[src/rtl/ex_mem_pkg.sv]
// Shared types for the EX->MEM pipeline boundary: payload struct, flag bit indices, flag vector type.
package ex_mem_pkg;

  localparam int DATA_W = 16;
  localparam int RD_W   = 4;

  localparam int FLAG_N = 3;
  localparam int FLAG_Z = 2;
  localparam int FLAG_V = 1;
  localparam int FLAG_C = 0;

  typedef logic [3:0] flags_t;

  typedef struct packed {
    logic [DATA_W-1:0] result;
    logic [RD_W-1:0]   rd;
    logic              reg_we;
    logic              mem_we;
    logic              mem_re;
    logic [DATA_W-1:0] store;
  } ex_mem_payload_t;

endpackage

[src/rtl/skid_buffer.sv]
// Two-entry valid/ready skid buffer: MAIN drives the outputs, SKID catches one beat under backpressure.
// in_ready depends only on registered state, so there is no combinational path from out_ready.
module skid_buffer #(
  parameter type T = logic
) (
  input  logic clk,
  input  logic rst_n,
  input  logic flush,
  input  logic in_valid,
  output logic in_ready,
  input  T     in_data,
  output logic out_valid,
  input  logic out_ready,
  output T     out_data,
  output logic accept
);

  logic main_valid, skid_valid;
  logic main_valid_d, skid_valid_d;
  logic load_main_in, load_main_skid, load_skid;
  logic drain;
  T     main_data, skid_data;

  assign in_ready  = ~skid_valid;
  assign accept    = in_valid & in_ready & ~flush;
  assign drain     = main_valid & out_ready;
  assign out_valid = main_valid;
  assign out_data  = main_data;

  // NOTE: every signal gets a default before any branch, otherwise a missed path infers a latch.
  always_comb begin
    main_valid_d   = main_valid;
    skid_valid_d   = skid_valid;
    load_main_in   = 1'b0;
    load_main_skid = 1'b0;
    load_skid      = 1'b0;
    if (flush) begin
      main_valid_d = 1'b0;
      skid_valid_d = 1'b0;
    end else if (skid_valid) begin
      // in_ready is low here, so only a drain can happen: promote SKID into MAIN.
      if (drain) begin
        load_main_skid = 1'b1;
        skid_valid_d   = 1'b0;
      end
    end else if (accept) begin
      if (!main_valid || drain) begin
        load_main_in = 1'b1;
        main_valid_d = 1'b1;
      end else begin
        load_skid    = 1'b1;
        skid_valid_d = 1'b1;
      end
    end else if (drain) begin
      main_valid_d = 1'b0;
    end
  end

  // NOTE: state registers use non-blocking assignments so every flop samples pre-edge values.
  always_ff @(posedge clk or negedge rst_n) begin
    if (!rst_n) begin
      main_valid <= 1'b0;
      skid_valid <= 1'b0;
    end else begin
      main_valid <= main_valid_d;
      skid_valid <= skid_valid_d;
    end
  end

  // NOTE: payload registers are reset too because the outputs must read zero after reset;
  // flush only clears the valids and leaves the data stale.
  always_ff @(posedge clk or negedge rst_n) begin
    if (!rst_n) begin
      main_data <= '0;
      skid_data <= '0;
    end else begin
      if (load_main_in) begin
        main_data <= in_data;
      end else if (load_main_skid) begin
        main_data <= skid_data;
      end
      if (load_skid) begin
        skid_data <= in_data;
      end
    end
  end

endmodule

[src/rtl/ex_mem_stage.sv]
// EX->MEM pipeline register: skid-buffered payload plus the architectural NZVC flag register.
// Optional stall counter on out_valid & ~out_ready when EX_MEM_STALL_CNT_EN is defined.
module ex_mem_stage
  import ex_mem_pkg::*;
#(
  parameter int WIDTH      = 16,
  parameter int REG_ADDR_W = 4
) (
  input  logic                  clk,
  input  logic                  rst_n,
  input  logic                  flush,
  input  logic                  in_valid,
  output logic                  in_ready,
  input  logic [WIDTH-1:0]      in_result,
  input  logic [3:0]            in_flags,
  input  logic                  in_flags_we,
  input  logic [REG_ADDR_W-1:0] in_rd,
  input  logic                  in_reg_we,
  input  logic                  in_mem_we,
  input  logic                  in_mem_re,
  input  logic [WIDTH-1:0]      in_store,
  output logic                  out_valid,
  input  logic                  out_ready,
  output logic [WIDTH-1:0]      out_result,
  output logic [REG_ADDR_W-1:0] out_rd,
  output logic                  out_reg_we,
  output logic                  out_mem_we,
  output logic                  out_mem_re,
  output logic [WIDTH-1:0]      out_store,
  output logic [3:0]            flags_q
`ifdef EX_MEM_STALL_CNT_EN
  ,
  output logic [15:0]           stall_cnt
`endif
);

  // Same layout as ex_mem_payload_t, but sized from this instance's parameters.
  typedef struct packed {
    logic [WIDTH-1:0]      result;
    logic [REG_ADDR_W-1:0] rd;
    logic                  reg_we;
    logic                  mem_we;
    logic                  mem_re;
    logic [WIDTH-1:0]      store;
  } payload_t;

  payload_t in_payload, out_payload;
  logic     accept;
  flags_t   flags_r;

  assign in_payload = '{
    result: in_result,
    rd:     in_rd,
    reg_we: in_reg_we,
    mem_we: in_mem_we,
    mem_re: in_mem_re,
    store:  in_store
  };

  skid_buffer #(.T(payload_t)) u_skid (
    .clk       (clk),
    .rst_n     (rst_n),
    .flush     (flush),
    .in_valid  (in_valid),
    .in_ready  (in_ready),
    .in_data   (in_payload),
    .out_valid (out_valid),
    .out_ready (out_ready),
    .out_data  (out_payload),
    .accept    (accept)
  );

  assign out_result = out_payload.result;
  assign out_rd     = out_payload.rd;
  assign out_reg_we = out_payload.reg_we;
  assign out_mem_we = out_payload.mem_we;
  assign out_mem_re = out_payload.mem_re;
  assign out_store  = out_payload.store;

  // Flags commit when the instruction is accepted, so branches see them without waiting for drain.
  always_ff @(posedge clk or negedge rst_n) begin
    if (!rst_n) begin
      flags_r <= '0;
    end else if (accept && in_flags_we) begin
      flags_r <= in_flags;
    end
  end

  assign flags_q = flags_r;

`ifdef EX_MEM_STALL_CNT_EN
  logic [15:0] stall_r;

  // Saturating; flush deliberately leaves the count alone.
  always_ff @(posedge clk or negedge rst_n) begin
    if (!rst_n) begin
      stall_r <= '0;
    end else if (out_valid && !out_ready && (stall_r != 16'hFFFF)) begin
      stall_r <= stall_r + 16'd1;
    end
  end

  assign stall_cnt = stall_r;
`endif

endmodule

[config.mk]
export PLATFORM = ihp-sg13g2
export DESIGN_NAME = ex_mem_stage
export DESIGN_NICKNAME = d
export VERILOG_FILES = /design/src/rtl/ex_mem_pkg.sv /design/src/rtl/skid_buffer.sv /design/src/rtl/ex_mem_stage.sv
export SDC_FILE = /design/constraint.sdc
export NUM_CORES = 1
export LEC_CHECK = 0
export BUFFER_PORTS_ARGS = -buffer_cell sg13g2_buf_2
export CAP_MARGIN = 20
export CORE_ASPECT_RATIO = 0.8
export CORE_MARGIN = 20
export CORE_UTILIZATION = 53
export DETAILED_ROUTE_END_ITERATION = 7
export PLACE_DENSITY_LB_ADDON = 0.15
export SETUP_SLACK_MARGIN = 0.4
export SLEW_MARGIN = 40
export SYNTH_ARGS = -nofsm -noshare
export SYNTH_HDL_FRONTEND = slang
export SYNTH_SLANG_ARGS = --single-unit
export TNS_END_PERCENT = 20
[constraint.sdc]
create_clock -name clk -period 1.25 [get_ports clk]
set_input_delay 0.3125 -clock clk [delete_from_list [all_inputs] [get_ports clk]]
set_output_delay 0.3125 -clock clk [all_outputs]
set_load 0.02 [all_outputs]
[ihp-sg13g2_excerpts/config.mk]
# Excerpt of ihp-sg13g2/config.mk
# A value set with ?= is a default, which the design's own settings replace.
export DONT_USE_CELLS += \
sg13g2_lgcp_1 \
sg13g2_sighold \
sg13g2_slgcp_1 \
sg13g2_dfrbp_2
export CORE_MARGIN ?= 17.5
export PLACE_DENSITY ?= 0.65
export MIN_ROUTING_LAYER    ?= Metal2
export MAX_ROUTING_LAYER    ?= Metal5
[ihp-sg13g2_excerpts/tech.lef]
# Excerpt of ihp-sg13g2/lef/sg13g2_tech.lef
LAYER Metal1
  TYPE ROUTING ;
  DIRECTION HORIZONTAL ;
  PITCH 0.42 ;
  WIDTH 0.16 ;
END Metal1
LAYER Metal2
  TYPE ROUTING ;
  DIRECTION VERTICAL ;
  PITCH 0.48 ;
  WIDTH 0.20 ;
END Metal2
LAYER Metal3
  TYPE ROUTING ;
  DIRECTION HORIZONTAL ;
  PITCH 0.42 ;
  WIDTH 0.20 ;
END Metal3
LAYER Metal4
  TYPE ROUTING ;
  DIRECTION VERTICAL ;
  PITCH 0.48 ;
  WIDTH 0.20 ;
END Metal4
LAYER Metal5
  TYPE ROUTING ;
  DIRECTION HORIZONTAL ;
  PITCH 0.42 ;
  WIDTH 0.20 ;
END Metal5
# Excerpt of ihp-sg13g2/lef/sg13g2_stdcell.lef
SITE CoreSite
  CLASS CORE ;
  SIZE 0.48 BY 3.78 ;
END CoreSite
[ihp-sg13g2_excerpts/setRC.tcl]
# Excerpt of ihp-sg13g2/setRC.tcl
# Resistance in kohm and capacitance in pF, per um of wire. Final timing uses extracted values instead.
set_layer_rc -layer Metal2 -resistance 2.53519E-03 -capacitance 1.69121E-04
set_layer_rc -layer Metal3 -resistance 1.54329E-03 -capacitance 1.82832E-04
set_layer_rc -layer Metal4 -resistance 6.31424E-04 -capacitance 1.66454E-04
set_layer_rc -layer Metal5 -resistance 6.84051E-04 -capacitance 8.57431E-05
set_wire_rc -signal -resistance 2.07259E-03 -capacitance 1.73072E-04
set_wire_rc -clock -resistance 2.48603E-03 -capacitance 1.44812E-04
[ihp-sg13g2_excerpts/cells.lib]
/* Parts of the Liberty data used for synthesis and timing (excerpt, values as in the source).
   Cells: for some kinds of gate, the type with the most instances after synthesis of run 1. It also
   covers part of the worst setup path after layout of run 1. Delay tables are given for some arcs
   of that path, cut to the rows and columns near its slews and loads. Of an arc's conditions, only
   those that set its delay on the path are kept. Everything else is left out. */
/* ihp-sg13g2/lib/sg13g2_stdcell_typ_1p20V_25C.lib */
library (sg13g2_stdcell_typ_1p20V_25C) {
  delay_model : table_lookup;
  capacitive_load_unit (1,pf);
  leakage_power_unit : "1pW";
  time_unit : "1ns";
  voltage_unit : "1V";
  input_threshold_pct_fall : 50;
  input_threshold_pct_rise : 50;
  nom_temperature : 25;
  nom_voltage : 1.2;
  output_threshold_pct_fall : 50;
  output_threshold_pct_rise : 50;
  slew_lower_threshold_pct_fall : 20;
  slew_lower_threshold_pct_rise : 20;
  slew_upper_threshold_pct_fall : 80;
  slew_upper_threshold_pct_rise : 80;
  operating_conditions (sg13g2_stdcell_typ_1p20V_25C) {
    process : 1;
    temperature : 25;
    voltage : 1.2;
  }
  lu_table_template (TIMING_DELAY_7x7ds1) {
    variable_1 : input_net_transition;
    variable_2 : total_output_net_capacitance;
  }
  cell (sg13g2_a22oi_1) {
    area : 10.8486;
    pin (Y) {
      direction : "output";
      function : "!((A1*A2)+(B1*B2))";
      timing () {
        related_pin : "B1";
        timing_sense : negative_unate;
        timing_type : combinational;
        when : "(A1 * !A2)";
        cell_fall (TIMING_DELAY_7x7ds1) {
          index_1 ("0.0186, 0.0966, 0.174");
          index_2 ("0.001, 0.0234, 0.039");
          values ( \
            "0.0392895, 0.132523, 0.196442", \
            "0.0650739, 0.169775, 0.234439", \
            "0.0807496, 0.201356, 0.269038" \
          );
        }
      }
    }
    pin (A1) {
      direction : "input";
      capacitance : 0.00310361;
    }
    pin (A2) {
      direction : "input";
      capacitance : 0.00309569;
    }
    pin (B1) {
      direction : "input";
      capacitance : 0.00303787;
    }
    pin (B2) {
      direction : "input";
      capacitance : 0.00301539;
    }
  }
  cell (sg13g2_buf_1) {
    area : 7.2576;
    pin (X) {
      direction : "output";
      function : "A";
      timing () {
        related_pin : "A";
        timing_sense : positive_unate;
        timing_type : combinational;
        cell_rise (TIMING_DELAY_7x7ds1) {
          index_1 ("0.0186, 0.0966");
          index_2 ("0.001, 0.0234");
          values ( \
            "0.0497009, 0.115315", \
            "0.0829743, 0.149228" \
          );
        }
      }
    }
    pin (A) {
      direction : "input";
      capacitance : 0.00226339;
    }
  }
  cell (sg13g2_buf_2) {
    area : 9.072;
    pin (X) {
      direction : "output";
      function : "A";
      timing () {
        related_pin : "A";
        timing_sense : positive_unate;
        timing_type : combinational;
        cell_rise (TIMING_DELAY_7x7ds1) {
          index_1 ("0.0186, 0.0966, 0.174, 0.3294");
          index_2 ("0.001, 0.0468, 0.078");
          values ( \
            "0.0560683, 0.126202, 0.169967", \
            "0.0935084, 0.164723, 0.20844", \
            "0.117733, 0.190429, 0.234213", \
            "0.152792, 0.229717, 0.272788" \
          );
        }
      }
    }
    pin (A) {
      direction : "input";
      capacitance : 0.00261926;
    }
  }
  cell (sg13g2_dfrbpq_1) {
    area : 48.9888;
    cell_leakage_power : 510.516;
    pin (Q) {
      direction : "output";
      function : "IQ";
    }
    pin (CLK) {
      direction : "input";
      capacitance : 0.00276968;
    }
    pin (D) {
      direction : "input";
      capacitance : 0.00141962;
    }
    pin (RESET_B) {
      direction : "input";
      capacitance : 0.00508666;
    }
    ff (IQ,IQN) {
      clear : "RESET_B'";
      clocked_on : "CLK";
      next_state : "D";
    }
  }
  cell (sg13g2_dfrbpq_2) {
    area : 50.8032;
    pin (Q) {
      direction : "output";
      function : "IQ";
      timing () {
        related_pin : "CLK";
        timing_sense : non_unate;
        timing_type : rising_edge;
        cell_fall (TIMING_DELAY_7x7ds1) {
          index_1 ("0.0186, 0.0966");
          index_2 ("0.001, 0.0468");
          values ( \
            "0.166796, 0.229169", \
            "0.204373, 0.266674" \
          );
        }
      }
    }
    pin (CLK) {
      direction : "input";
      capacitance : 0.00277906;
    }
    pin (D) {
      direction : "input";
      capacitance : 0.00142328;
    }
    pin (RESET_B) {
      direction : "input";
      capacitance : 0.00513072;
    }
    ff (IQ,IQN) {
      clear : "RESET_B'";
      clocked_on : "CLK";
      next_state : "D";
    }
  }
  cell (sg13g2_mux2_1) {
    area : 18.144;
    cell_leakage_power : 246.339;
    pin (X) {
      direction : "output";
      function : "(!S*A0)+(S*A1)";
    }
    pin (A0) {
      direction : "input";
      capacitance : 0.00278055;
    }
    pin (A1) {
      direction : "input";
      capacitance : 0.00288461;
    }
    pin (S) {
      direction : "input";
      capacitance : 0.00505031;
    }
  }
  cell (sg13g2_nand2b_2) {
    area : 14.5152;
    pin (Y) {
      direction : "output";
      function : "!(!A_N*B)";
      timing () {
        related_pin : "A_N";
        timing_sense : positive_unate;
        timing_type : combinational;
        cell_fall (TIMING_DELAY_7x7ds1) {
          index_1 ("0.0186, 0.0966");
          index_2 ("0.001, 0.0468");
          values ( \
            "0.0842136, 0.188233", \
            "0.122387, 0.226631" \
          );
        }
      }
    }
    pin (A_N) {
      direction : "input";
      capacitance : 0.00219968;
    }
    pin (B) {
      direction : "input";
      capacitance : 0.00561566;
    }
  }
  cell (sg13g2_nor3_2) {
    area : 16.3296;
    pin (Y) {
      direction : "output";
      function : "!(A+B+C)";
      timing () {
        related_pin : "C";
        timing_sense : negative_unate;
        timing_type : combinational;
        cell_rise (TIMING_DELAY_7x7ds1) {
          index_1 ("0.0186, 0.0966");
          index_2 ("0.001, 0.0468");
          values ( \
            "0.0462979, 0.253526", \
            "0.0695274, 0.282839" \
          );
        }
      }
    }
    pin (A) {
      direction : "input";
      capacitance : 0.00575969;
    }
    pin (B) {
      direction : "input";
      capacitance : 0.0057518;
    }
    pin (C) {
      direction : "input";
      capacitance : 0.00557185;
    }
  }
  cell (sg13g2_o21ai_1) {
    area : 9.072;
    cell_leakage_power : 126.64;
    pin (Y) {
      direction : "output";
      function : "!((A1+A2)*B1)";
      timing () {
        related_pin : "B1";
        timing_sense : negative_unate;
        timing_type : combinational;
        when : "(!A1 * A2)";
        cell_rise (TIMING_DELAY_7x7ds1) {
          index_1 ("0.0186, 0.0966, 0.174");
          index_2 ("0.001, 0.0234");
          values ( \
            "0.0262113, 0.103863", \
            "0.049992, 0.147256", \
            "0.0625123, 0.18345" \
          );
        }
      }
    }
    pin (A1) {
      direction : "input";
      capacitance : 0.00337155;
    }
    pin (A2) {
      direction : "input";
      capacitance : 0.0033406;
    }
    pin (B1) {
      direction : "input";
      capacitance : 0.00320963;
    }
  }
}
Word level (Yosys, flattened, before mapping)
Cells that the tools add are included.
{"block": "totals", "reg_bits": 84, "input_bits": 49, "out_inout_bits": 45, "elab_cells": 49}
{"block": "classes", "n_eq_ne": 2, "mux": 21, "bitwise_logic": 5, "n_reduce_logical": 6}
{"cell": "$mux 39", "count": 2}
{"cell": "$mux 1", "count": 19}
{"cell": "$and 1x1->1", "count": 3}
{"cell": "$ne 3x2->1 const B", "count": 1}
{"cell": "$reduce_and 3->1", "count": 1}
{"cell": "$reduce_bool 3->1", "count": 1}
{"cell": "$ne 2x2->1 const B", "count": 1}
{"cell": "$not 1->1", "count": 2}
{"cell": "$reduce_bool 2->1", "count": 1}
{"cell": "$logic_and 1x1->1", "count": 1}
{"cell": "$logic_not 1->1", "count": 1}
{"cell": "$logic_or 1x1->1", "count": 1}

Longest topological paths before layout
Gate-level depths: netlist of run 1.
{"block": "depth", "word_depth": 7, "ltp_mapped": 7, "mapped_depth_nobuf": 4}

Hierarchy
From an unflattened synthesis of run 1, not the netlist that was laid out.
{"block": "unflattened", "hier_cells": 277, "hier_area_um2": 6260.0}
{"module": "skid_buffer", "instances": 1, "cells_each": 268, "area_each_um2": 5980.6, "seq_area_each_um2": 3919.1}
{"module": "ex_mem_stage", "instances": 1, "cells_each": 9, "area_each_um2": 279.4, "seq_area_each_um2": 196.0}

Worst setup path before layout of run 1
Ideal clock, no wire load.
{"block": "synth_timing", "kind": "in2reg", "from": "input port in_valid", "to": "register u_skid.skid_data[10] (netlist bit)", "setup_ns": 0.122, "arrival_ns": 0.921, "required_time_ns": 1.128, "setup_slack_ns": 0.207, "path_stages": 7, "path_buffers": 3, "path_cell_list": "nand2b_2 nor2_1 and2_1 buf_2 buf_8 buf_8 mux2_1"}
{"block": "synth_via", "elab_chain_cells": 5}
{"element": "start, declared", "line_no": "ex_mem_stage.sv:12", "source": "input logic in_valid,"}
{"element": "$and 1x1->1 (2 in series)", "line_no": "skid_buffer.sv:25", "source": "assign accept = in_valid & in_ready & ~flush;"}
{"element": "$mux 1", "line_no": "skid_buffer.sv:46", "source": "end else if (accept) begin"}
{"element": "$mux 1", "line_no": "skid_buffer.sv:40", "source": "end else if (skid_valid) begin"}
{"element": "$mux 1", "line_no": "skid_buffer.sv:37", "source": "if (flush) begin"}
{"element": "end signal, assigned", "line_no": "skid_buffer.sv:83", "source": "skid_data <= in_data;"}
{"element": "end, declared", "line_no": "skid_buffer.sv:22", "source": "T main_data, skid_data;"}
Every way passes these cells.
A chain may end at the register's enable or synchronous reset.

Worst setup path after layout of run 1
{"block": "layout_timing", "from": "register u_skid.skid_valid", "to": "register u_skid.main_data (netlist bit u_skid.out_data[19])"}
{"block": "layout_via", "elab_chain_cells": 7, "word_cells_on_any_way": 10, "cone_classes": "mux (6); bitwise (3); reduce/logical (1)"}
{"element": "start, declared", "line_no": "skid_buffer.sv:18", "source": "logic main_valid, skid_valid;"}
{"element": "start signal, assigned", "line_no": "skid_buffer.sv:66", "source": "skid_valid <= skid_valid_d;"}
{"element": "$not 1->1", "line_no": "skid_buffer.sv:24", "source": "assign in_ready = ~skid_valid;"}
{"element": "$and 1x1->1 (2 in series)", "line_no": "skid_buffer.sv:25"}
{"element": "$mux 1", "line_no": "skid_buffer.sv:46"}
{"element": "$mux 1", "line_no": "skid_buffer.sv:40"}
{"element": "$mux 1", "line_no": "skid_buffer.sv:37"}
{"element": "$mux 39 / $reduce_bool 2->1 (equally long branches)"}
{"element": "end signal, assigned", "line_no": "skid_buffer.sv:78", "source": "main_data <= in_data;"}
{"element": "end signal, assigned", "line_no": "skid_buffer.sv:80", "source": "main_data <= skid_data;"}
{"element": "end, declared", "line_no": "skid_buffer.sv:22"}
Several ways; a longest one is shown, not always the timed one.

Cells and area after synthesis of run 1, for the excerpt's cell types
{"cell": "dfrbpq_1", "count": 84, "area_um2": 4115.1}
{"cell": "mux2_1", "count": 43, "area_um2": 780.2}
{"cell": "o21ai_1", "count": 40, "area_um2": 362.9}
{"cell": "a22oi_1", "count": 39, "area_um2": 423.1}
{"cell": "buf_2", "count": 8, "area_um2": 72.6}
{"cell": "buf_1", "count": 7, "area_um2": 50.8}
{"cell": "nor3_2", "count": 2, "area_um2": 32.7}
{"cell": "nand2b_2", "count": 1, "area_um2": 14.5}
{"cell": "types not in the excerpt (10)", "count": 54, "area_um2": 401.0}
{"cell": "all cells", "count": 278, "area_um2": 6252.8}

Cell delays on the worst setup path of the routed design of run 1
Extracted parasitics: loads include the wires, and delays are computed at the effective capacitance, not at the whole load.
{"block": "layout_path_start", "kind": "reg2reg", "launch_clock_arrival_ns": 0.3307}
{"cell": "dfrbpq_2", "arc": "CLK to Q", "edge_in_out": "rise to fall", "wire_delay_in_ns": 0.0000, "input_slew_ns": 0.0336, "fanout": 3, "output_load_pF": 0.0152, "cell_delay_ns": 0.1932}
{"cell": "nand2b_2", "arc": "A_N to Y", "edge_in_out": "fall to fall", "wire_delay_in_ns": 0.0002, "input_slew_ns": 0.0362, "fanout": 3, "output_load_pF": 0.0200, "cell_delay_ns": 0.1357}
{"cell": "nor3_2", "arc": "C to Y", "edge_in_out": "fall to rise", "wire_delay_in_ns": 0.0004, "input_slew_ns": 0.0717, "fanout": 3, "output_load_pF": 0.0203, "cell_delay_ns": 0.1510}
{"cell": "buf_2", "arc": "A to X", "edge_in_out": "rise to rise", "wire_delay_in_ns": 0.0002, "input_slew_ns": 0.1605, "fanout": 3, "output_load_pF": 0.0294, "cell_delay_ns": 0.1580}
{"cell": "buf_1", "arc": "A to X", "edge_in_out": "rise to rise", "wire_delay_in_ns": 0.0006, "input_slew_ns": 0.0724, "fanout": 3, "output_load_pF": 0.0125, "cell_delay_ns": 0.1065}
{"cell": "a22oi_1", "arc": "B1 to Y", "edge_in_out": "rise to fall", "wire_delay_in_ns": 0.0001, "input_slew_ns": 0.0600, "fanout": 1, "output_load_pF": 0.0097, "cell_delay_ns": 0.0913}
{"cell": "o21ai_1", "arc": "B1 to Y", "edge_in_out": "fall to rise", "wire_delay_in_ns": 0.0001, "input_slew_ns": 0.0834, "fanout": 1, "output_load_pF": 0.0037, "cell_delay_ns": 0.0572}
{"block": "layout_capture", "arrival_ns": 1.2253, "required_time_ns": 1.4511, "setup_slack_ns": 0.2258}

==> results_dict.tcl, run 1 <==
set metrics [dict create \
    rsz0062_at_grt "yes" \
    fin_ws_ns 0.226 \
    dpl_cell_area_um2 7380 \
    post-route-min-period_ns 1.02 \
    cts-htree-levels 4 \
    drc_errors 0 \
    pre_cts_ws_ns 0.00353 \
    start_util 0.570 \
    grt_usage 0.0784 \
    power_w 0.00730 \
    die_h_um 137 \
    path_clk_slew_ns 0.03 \
    metal3WireLength_um 5600 \
    area_delta_synth_final_pct 33.9 \
    drt-total-wl_um 12400 \
    fmax_mhz 976 \
    cpMaxStageDelayCell "dfrbpq_2" \
    io_buffers 93 \
    ys_types 18 \
    seq_area_frac_synth 0.658 \
    startpoint_type "register" \
    ios 94 \
    setup_tns_ns 0 \
    cts_root_buffer "buf_4" \
    place_hpwl_um 9160 \
    die_area_um2 22100 \
    drv_slew 0 \
    post_drt_wl_per_cell_um 28.6 \
    grt_pass1_wl_um 19500 \
    dr.pass1.iters 5 \
    cts_tree "built" \
    crit_chain "nand2b_2, nor3_2, buf_2, buf_1, a22oi_1, o21ai_1" \
    hold_class "input pin to register" \
    max-cap-violations 0 \
    fin_skew_ns 0.00623 \
    path_class "register to register" \
    wl_metal2_um 6600 \
    ys.flop_type "dfrbpq_1" \
    relSlewSlack 0.924 \
    min_period_over_period 0.819 \
    power_density_nw_per_um2 871 \
    synth_top_cell_by_area "dfrbpq_1" \
    final_area_um2 8370 \
    postSynthCellCount 278 \
    required_ns 1.45 \
    diodes 0 \
    grt_max_degree 17 \
    violations "max-fanout violations" \
    cts_buffers 17 \
    outcome "finished, violations left" \
    synth-warning-count 1 \
    antenna_found_initial 0 \
    globalRouteOverflowTotal 0 \
    die_x_um 161 \
    placementRows 24 \
    synthTopCellsByArea "dfrbpq_1 (66%), mux2_1 (12%), a22oi_1 (6.8%)" \
    ys_top_cells_by_count "dfrbpq_1 (84), mux2_1 (43), inv_1 (40), o21ai_1 (40), a22oi_1 (39)" \
    syn_nets 327 \
    fin_util 0.763 \
    clockBufferDepth 2 \
    ant_nets 0 \
    critical-path-top-delay-family "simple AND/OR/NAND/NOR gates" \
    drive_gt1_frac 0.356 \
    wl_metal4_um 249 \
    hold_viol 0 \
    cts_hold_buf 0 \
    p_leak_nw 238 \
    syn-cell-area_um2 6250 \
    netlist.area_leader.share 0.658 \
    cpPeakStageDelay_ns 0.19 \
    worstSetupEndpointType "register" \
    synth.most_common_cell "dfrbpq_1" \
    fanout_violations 1 \
    worst_pin_slew_ns 0.190 \
    crit_arrival_ns 1.23 \
    path_buf_inv 2 \
    grt_pass1_vias 2875 \
    fin_nets 474 \
    highest_layer "Metal4" \
    taps 0 \
    core_area_um2 11000 \
    vias_per_cell 5.84 \
    avgSynthCellArea_um2 22.5 \
    clk_latency_ns 0.33 \
    via_count 2539 \
    setup_viol 0 \
    drt_iter0_markers 119 \
    ys_ff_latch 84 \
    finalWeightedCongestion 0.519 \
    path_max_fanout 3 \
    ir_worst_vdd_mv 9.73 \
    cts.sinks 84 \
]
[path summary, 6_finish.rpt]
kind / from / endpoint / slack [ns] / depth (start not counted)
setup / recovery: u_skid.skid_valid / u_skid.out_data[19] / 0.23 / 6
hold / removal: flush / u_skid.out_valid / 0.14 / 2
setup reg to reg: u_skid.skid_valid / u_skid.out_data[19] / 0.23 / 6
hold reg to reg: u_skid.out_data[7] / u_skid.out_data[7] / 0.30 / 2
max in group asynchronous: rst_n / u_skid.skid_valid / 0.58 / 3
min in group asynchronous: rst_n / u_skid.skid_data[3] / 0.34 / 2
[report_power, final]
part           switching (W)  total (W)  internal [W]
registers           0.000200    0.00462       0.00442
clock network       0.000694    0.00169      0.000993
logic               0.000471   0.000992      0.000520
[area by class of cell]
cell class                 count  area (um^2)
clock inverter                12         65.3
fill                         450         2600
clock buffer                  17          392
timing repair buffer         147         1860
inverter                      41          225
multi-input combinational    134         1710
sequential                    84         4120
[routing by layer]
metal / track usage / vias up
Metal5: 0 / -
Metal4: 0.00101 / 0
Metal3: 0.128 / 42
Metal2: 0.192 / 1153
Metal1: - / 1344
[worst register-to-register path, stage delays in order (launching register included)]
cell and delay, ns:
dfrbpq_2 0.19, nand2b_2 0.14, nor3_2 0.15, buf_2 0.16
buf_1 0.11, a22oi_1 0.09, o21ai_1 0.06
[layout by cell type, fill, tap and decap left out, drive strengths merged]
master  count
mux2       43
dfrbpq     84
and2        2
o21ai      40
nand2b      1
a21oi       1
nor2        1
a22oi      39
buf       164
a221oi      1
or2         1
inv        53
nand2       2
nor3        2
nor2b       1
[cell families after synthesis]
family / after synthesis / share of synthesized area
compound gates: 81 / 0.129
buf+inv: 60 / 0.0708
flops: 84 / 0.658
mux: 43 / 0.125
simple gates: 10 / 0.0168
[registers in the layout (all words and copies together) (netlist names)]
name,cells
u_skid.out_data,39
u_skid.out_valid,1
u_skid.skid_valid,1
u_skid.skid_data,39
flags_q,4
[repair_timing]
| action | CTS | global route |
|---|---|---|
| pin swaps | 8 | 3 |
| endpoints found under the setup margin | 127 | 127 |
| gates resized for setup | 33 | 13 |
| setup buffers | 12 | 1 |
[through the flow]
stage	hold slack [ns]	std cells
after floorplan	0.300	278
after global placement	0.286	393
after detailed placement	0.290	393
after CTS	0.129	434
after global routing	0.120	435
final	0.140	435
Power figures use the tool's default switching activity.
==> run 2: changes to the inputs <==
==> constraint.sdc (replaced) <==
create_clock -name clk -period 1.06 [get_ports clk]
set_input_delay 0.265 -clock clk [delete_from_list [all_inputs] [get_ports clk]]
set_output_delay 0.265 -clock clk [all_outputs]
set_load 0.02 [all_outputs]
==> run 2 against run 1 <==
  * The run still ends with max-fanout violations unresolved
  * Final cell count grew 1.8%
  * Clock skew shrank 0.0026 ns
  * Combinational power grew 15%
  * Utilization shrank 1.3 points
  * Die area is the same
  * Fmax grew 1.8%
  * Count of clock-buffer cells in the layout is the same
  * Clock power grew 18%
  * Wire length grew 0.41%
  * First-iteration DRC count grew 43%
  * Sequential cell count is the same
  * Total power grew 18%
  * Largest power group unchanged
  * Highest routed layer unchanged
==> results_dict.tcl, run 2 (synthesis gave the netlist of run 1 again) <==
set metrics [dict create \
    outcome "finished, violations left" \
    violations "max-fanout violations" \
    fanout_violations 1 \
    drt-total-wl_um 12500 \
    post_drt_wl_per_cell_um 28.2 \
    required_ns 1.27 \
    cts.sinks 84 \
    pre_cts_ws_ns -0.0704 \
    path_max_fanout 8 \
    drc_errors 0 \
    die_area_um2 22100 \
    min_period_over_period 0.950 \
    hold_viol 0 \
    fin_ws_ns 0.0535 \
    worstSetupEndpointType "register" \
    crit_chain "nand2_2, nor3_2, buf_8, or2_1, buf_8, buf_1, o21ai_1" \
    path_class "register to register" \
    fmax_mhz 994 \
    drive_gt1_frac 0.350 \
    r2r-start "u_skid.out_valid" \
    cpPeakStageDelay_ns 0.21 \
    globalRouteOverflowTotal 0 \
    ant_nets 0 \
    antenna_found_initial 0 \
    cts_hold_buf 0 \
    startpoint_type "register" \
    core_area_um2 11000 \
    finalWeightedCongestion 0.523 \
    ios 94 \
    die_x_um 161 \
    final_common_cell "buf_2" \
    grt_pass1_wl_um 18800 \
    path_clk_slew_ns 0.03 \
    path_buf_inv 3 \
    fin_skew_ns 0.00365 \
    vias_per_cell 5.86 \
    power_density_nw_per_um2 1040 \
    setup_tns_ns 0 \
    drv_slew 0 \
    worst_pin_slew_ns 0.243 \
    start_util 0.570 \
    ir_worst_vdd_mv 9.86 \
    dr.pass1.iters 4 \
    p_leak_nw 243 \
    cts-htree-levels 4 \
    setup_viol 0 \
    io_buffers 93 \
    final_cell_mix "buf_2 (105), dfrbpq_1 (82), inv_1 (52)" \
    power_w 0.00859 \
    area_delta_synth_final_pct 31.7 \
    drt_iter0_markers 170 \
    cpMostUsedCell "buf_8" \
    cpMaxStageDelayCell "dfrbpq_2" \
    max-cap-violations 0 \
    whs_ns 0.118 \
    grt_pass1_vias 2850 \
    grt_usage 0.0761 \
    via_count 2595 \
    critPathLaunch "u_skid.out_valid" \
    critical-path-top-delay-family "buffers and inverters" \
    hold_start "in_flags[2]" \
    crit_arrival_ns 1.22 \
    place_hpwl_um 9330 \
    clk_latency_ns 0.34 \
    diodes 0 \
    die_h_um 137 \
    rsz0062_at_grt "yes" \
    taps 0 \
    cts_buffers 17 \
    final_area_um2 8240 \
    post-route-min-period_ns 1.01 \
    fin_nets 482 \
    dpl_cell_area_um2 7520 \
    grt_max_degree 17 \
    hold_class "input pin to register" \
    cts_root_buffer "buf_4" \
    clockBufferDepth 2 \
    relSlewSlack 0.903 \
    placementRows 24 \
    cts_tree "built" \
]
==> run 2: worst paths after layout <==
path	slack [ns]	cells past startpoint	endpoint
worst min register to register	0.30	2	u_skid.out_data[38]
worst max-delay path	0.05	7	u_skid.out_data[37]
min in group asynchronous	0.26	2	u_skid.skid_data[19]
worst max register to register	0.05	7	u_skid.out_data[37]
worst min-delay path	0.12	2	flags_q[2]
max in group asynchronous	0.56	3	u_skid.skid_data[16]
==> run 2: per-stage QoR <==
step	utilization	std cells
after global placement	0.686	401
after detailed placement	0.686	401
final	0.750	443
after floorplan	-	278
after global routing	0.750	443
after CTS	0.741	436
==> run 2: report_power, final <==
group / total [W] / switching [W] / internal (W)
Clock: 0.00200 / 0.000829 / 0.00117
Combinational: 0.00114 / 0.000548 / 0.000589
Sequential: 0.00545 / 0.000242 / 0.00521
Total: 0.00859 / 0.00162 / 0.00697
==> run 2: per-layer routing <==
metal | wire [um] | share of wire | track usage | vias up
Metal1 | - | - | - | 1354
Metal2 | 6650 | 0.53 | 0.187 | 1188
Metal3 | 5620 | 0.45 | 0.124 | 53
Metal4 | 220 | 0.018 | 0 | 0
Metal5 | 0 | 0 | 0 | -
==> run 2: final cells by class <==
class	count	area (um^2)
Sequential cell	84	4120
Fill cell	455	2740
Timing Repair Buffer	155	1730
Multi-Input combinational cell	134	1710
Clock buffer	17	392
Inverter	41	225
Clock inverter	12	65.3
==> run 2: timing repair <==
| action | in CTS | in global routing |
|---|---|---|
| gates resized for setup | 15 | 9 |
| setup buffers | 6 | 7 |
| endpoints found under the hold margin | 0 | 0 |
| pin swaps | 4 | 5 |
| endpoints found under the setup margin | 127 | 127 |
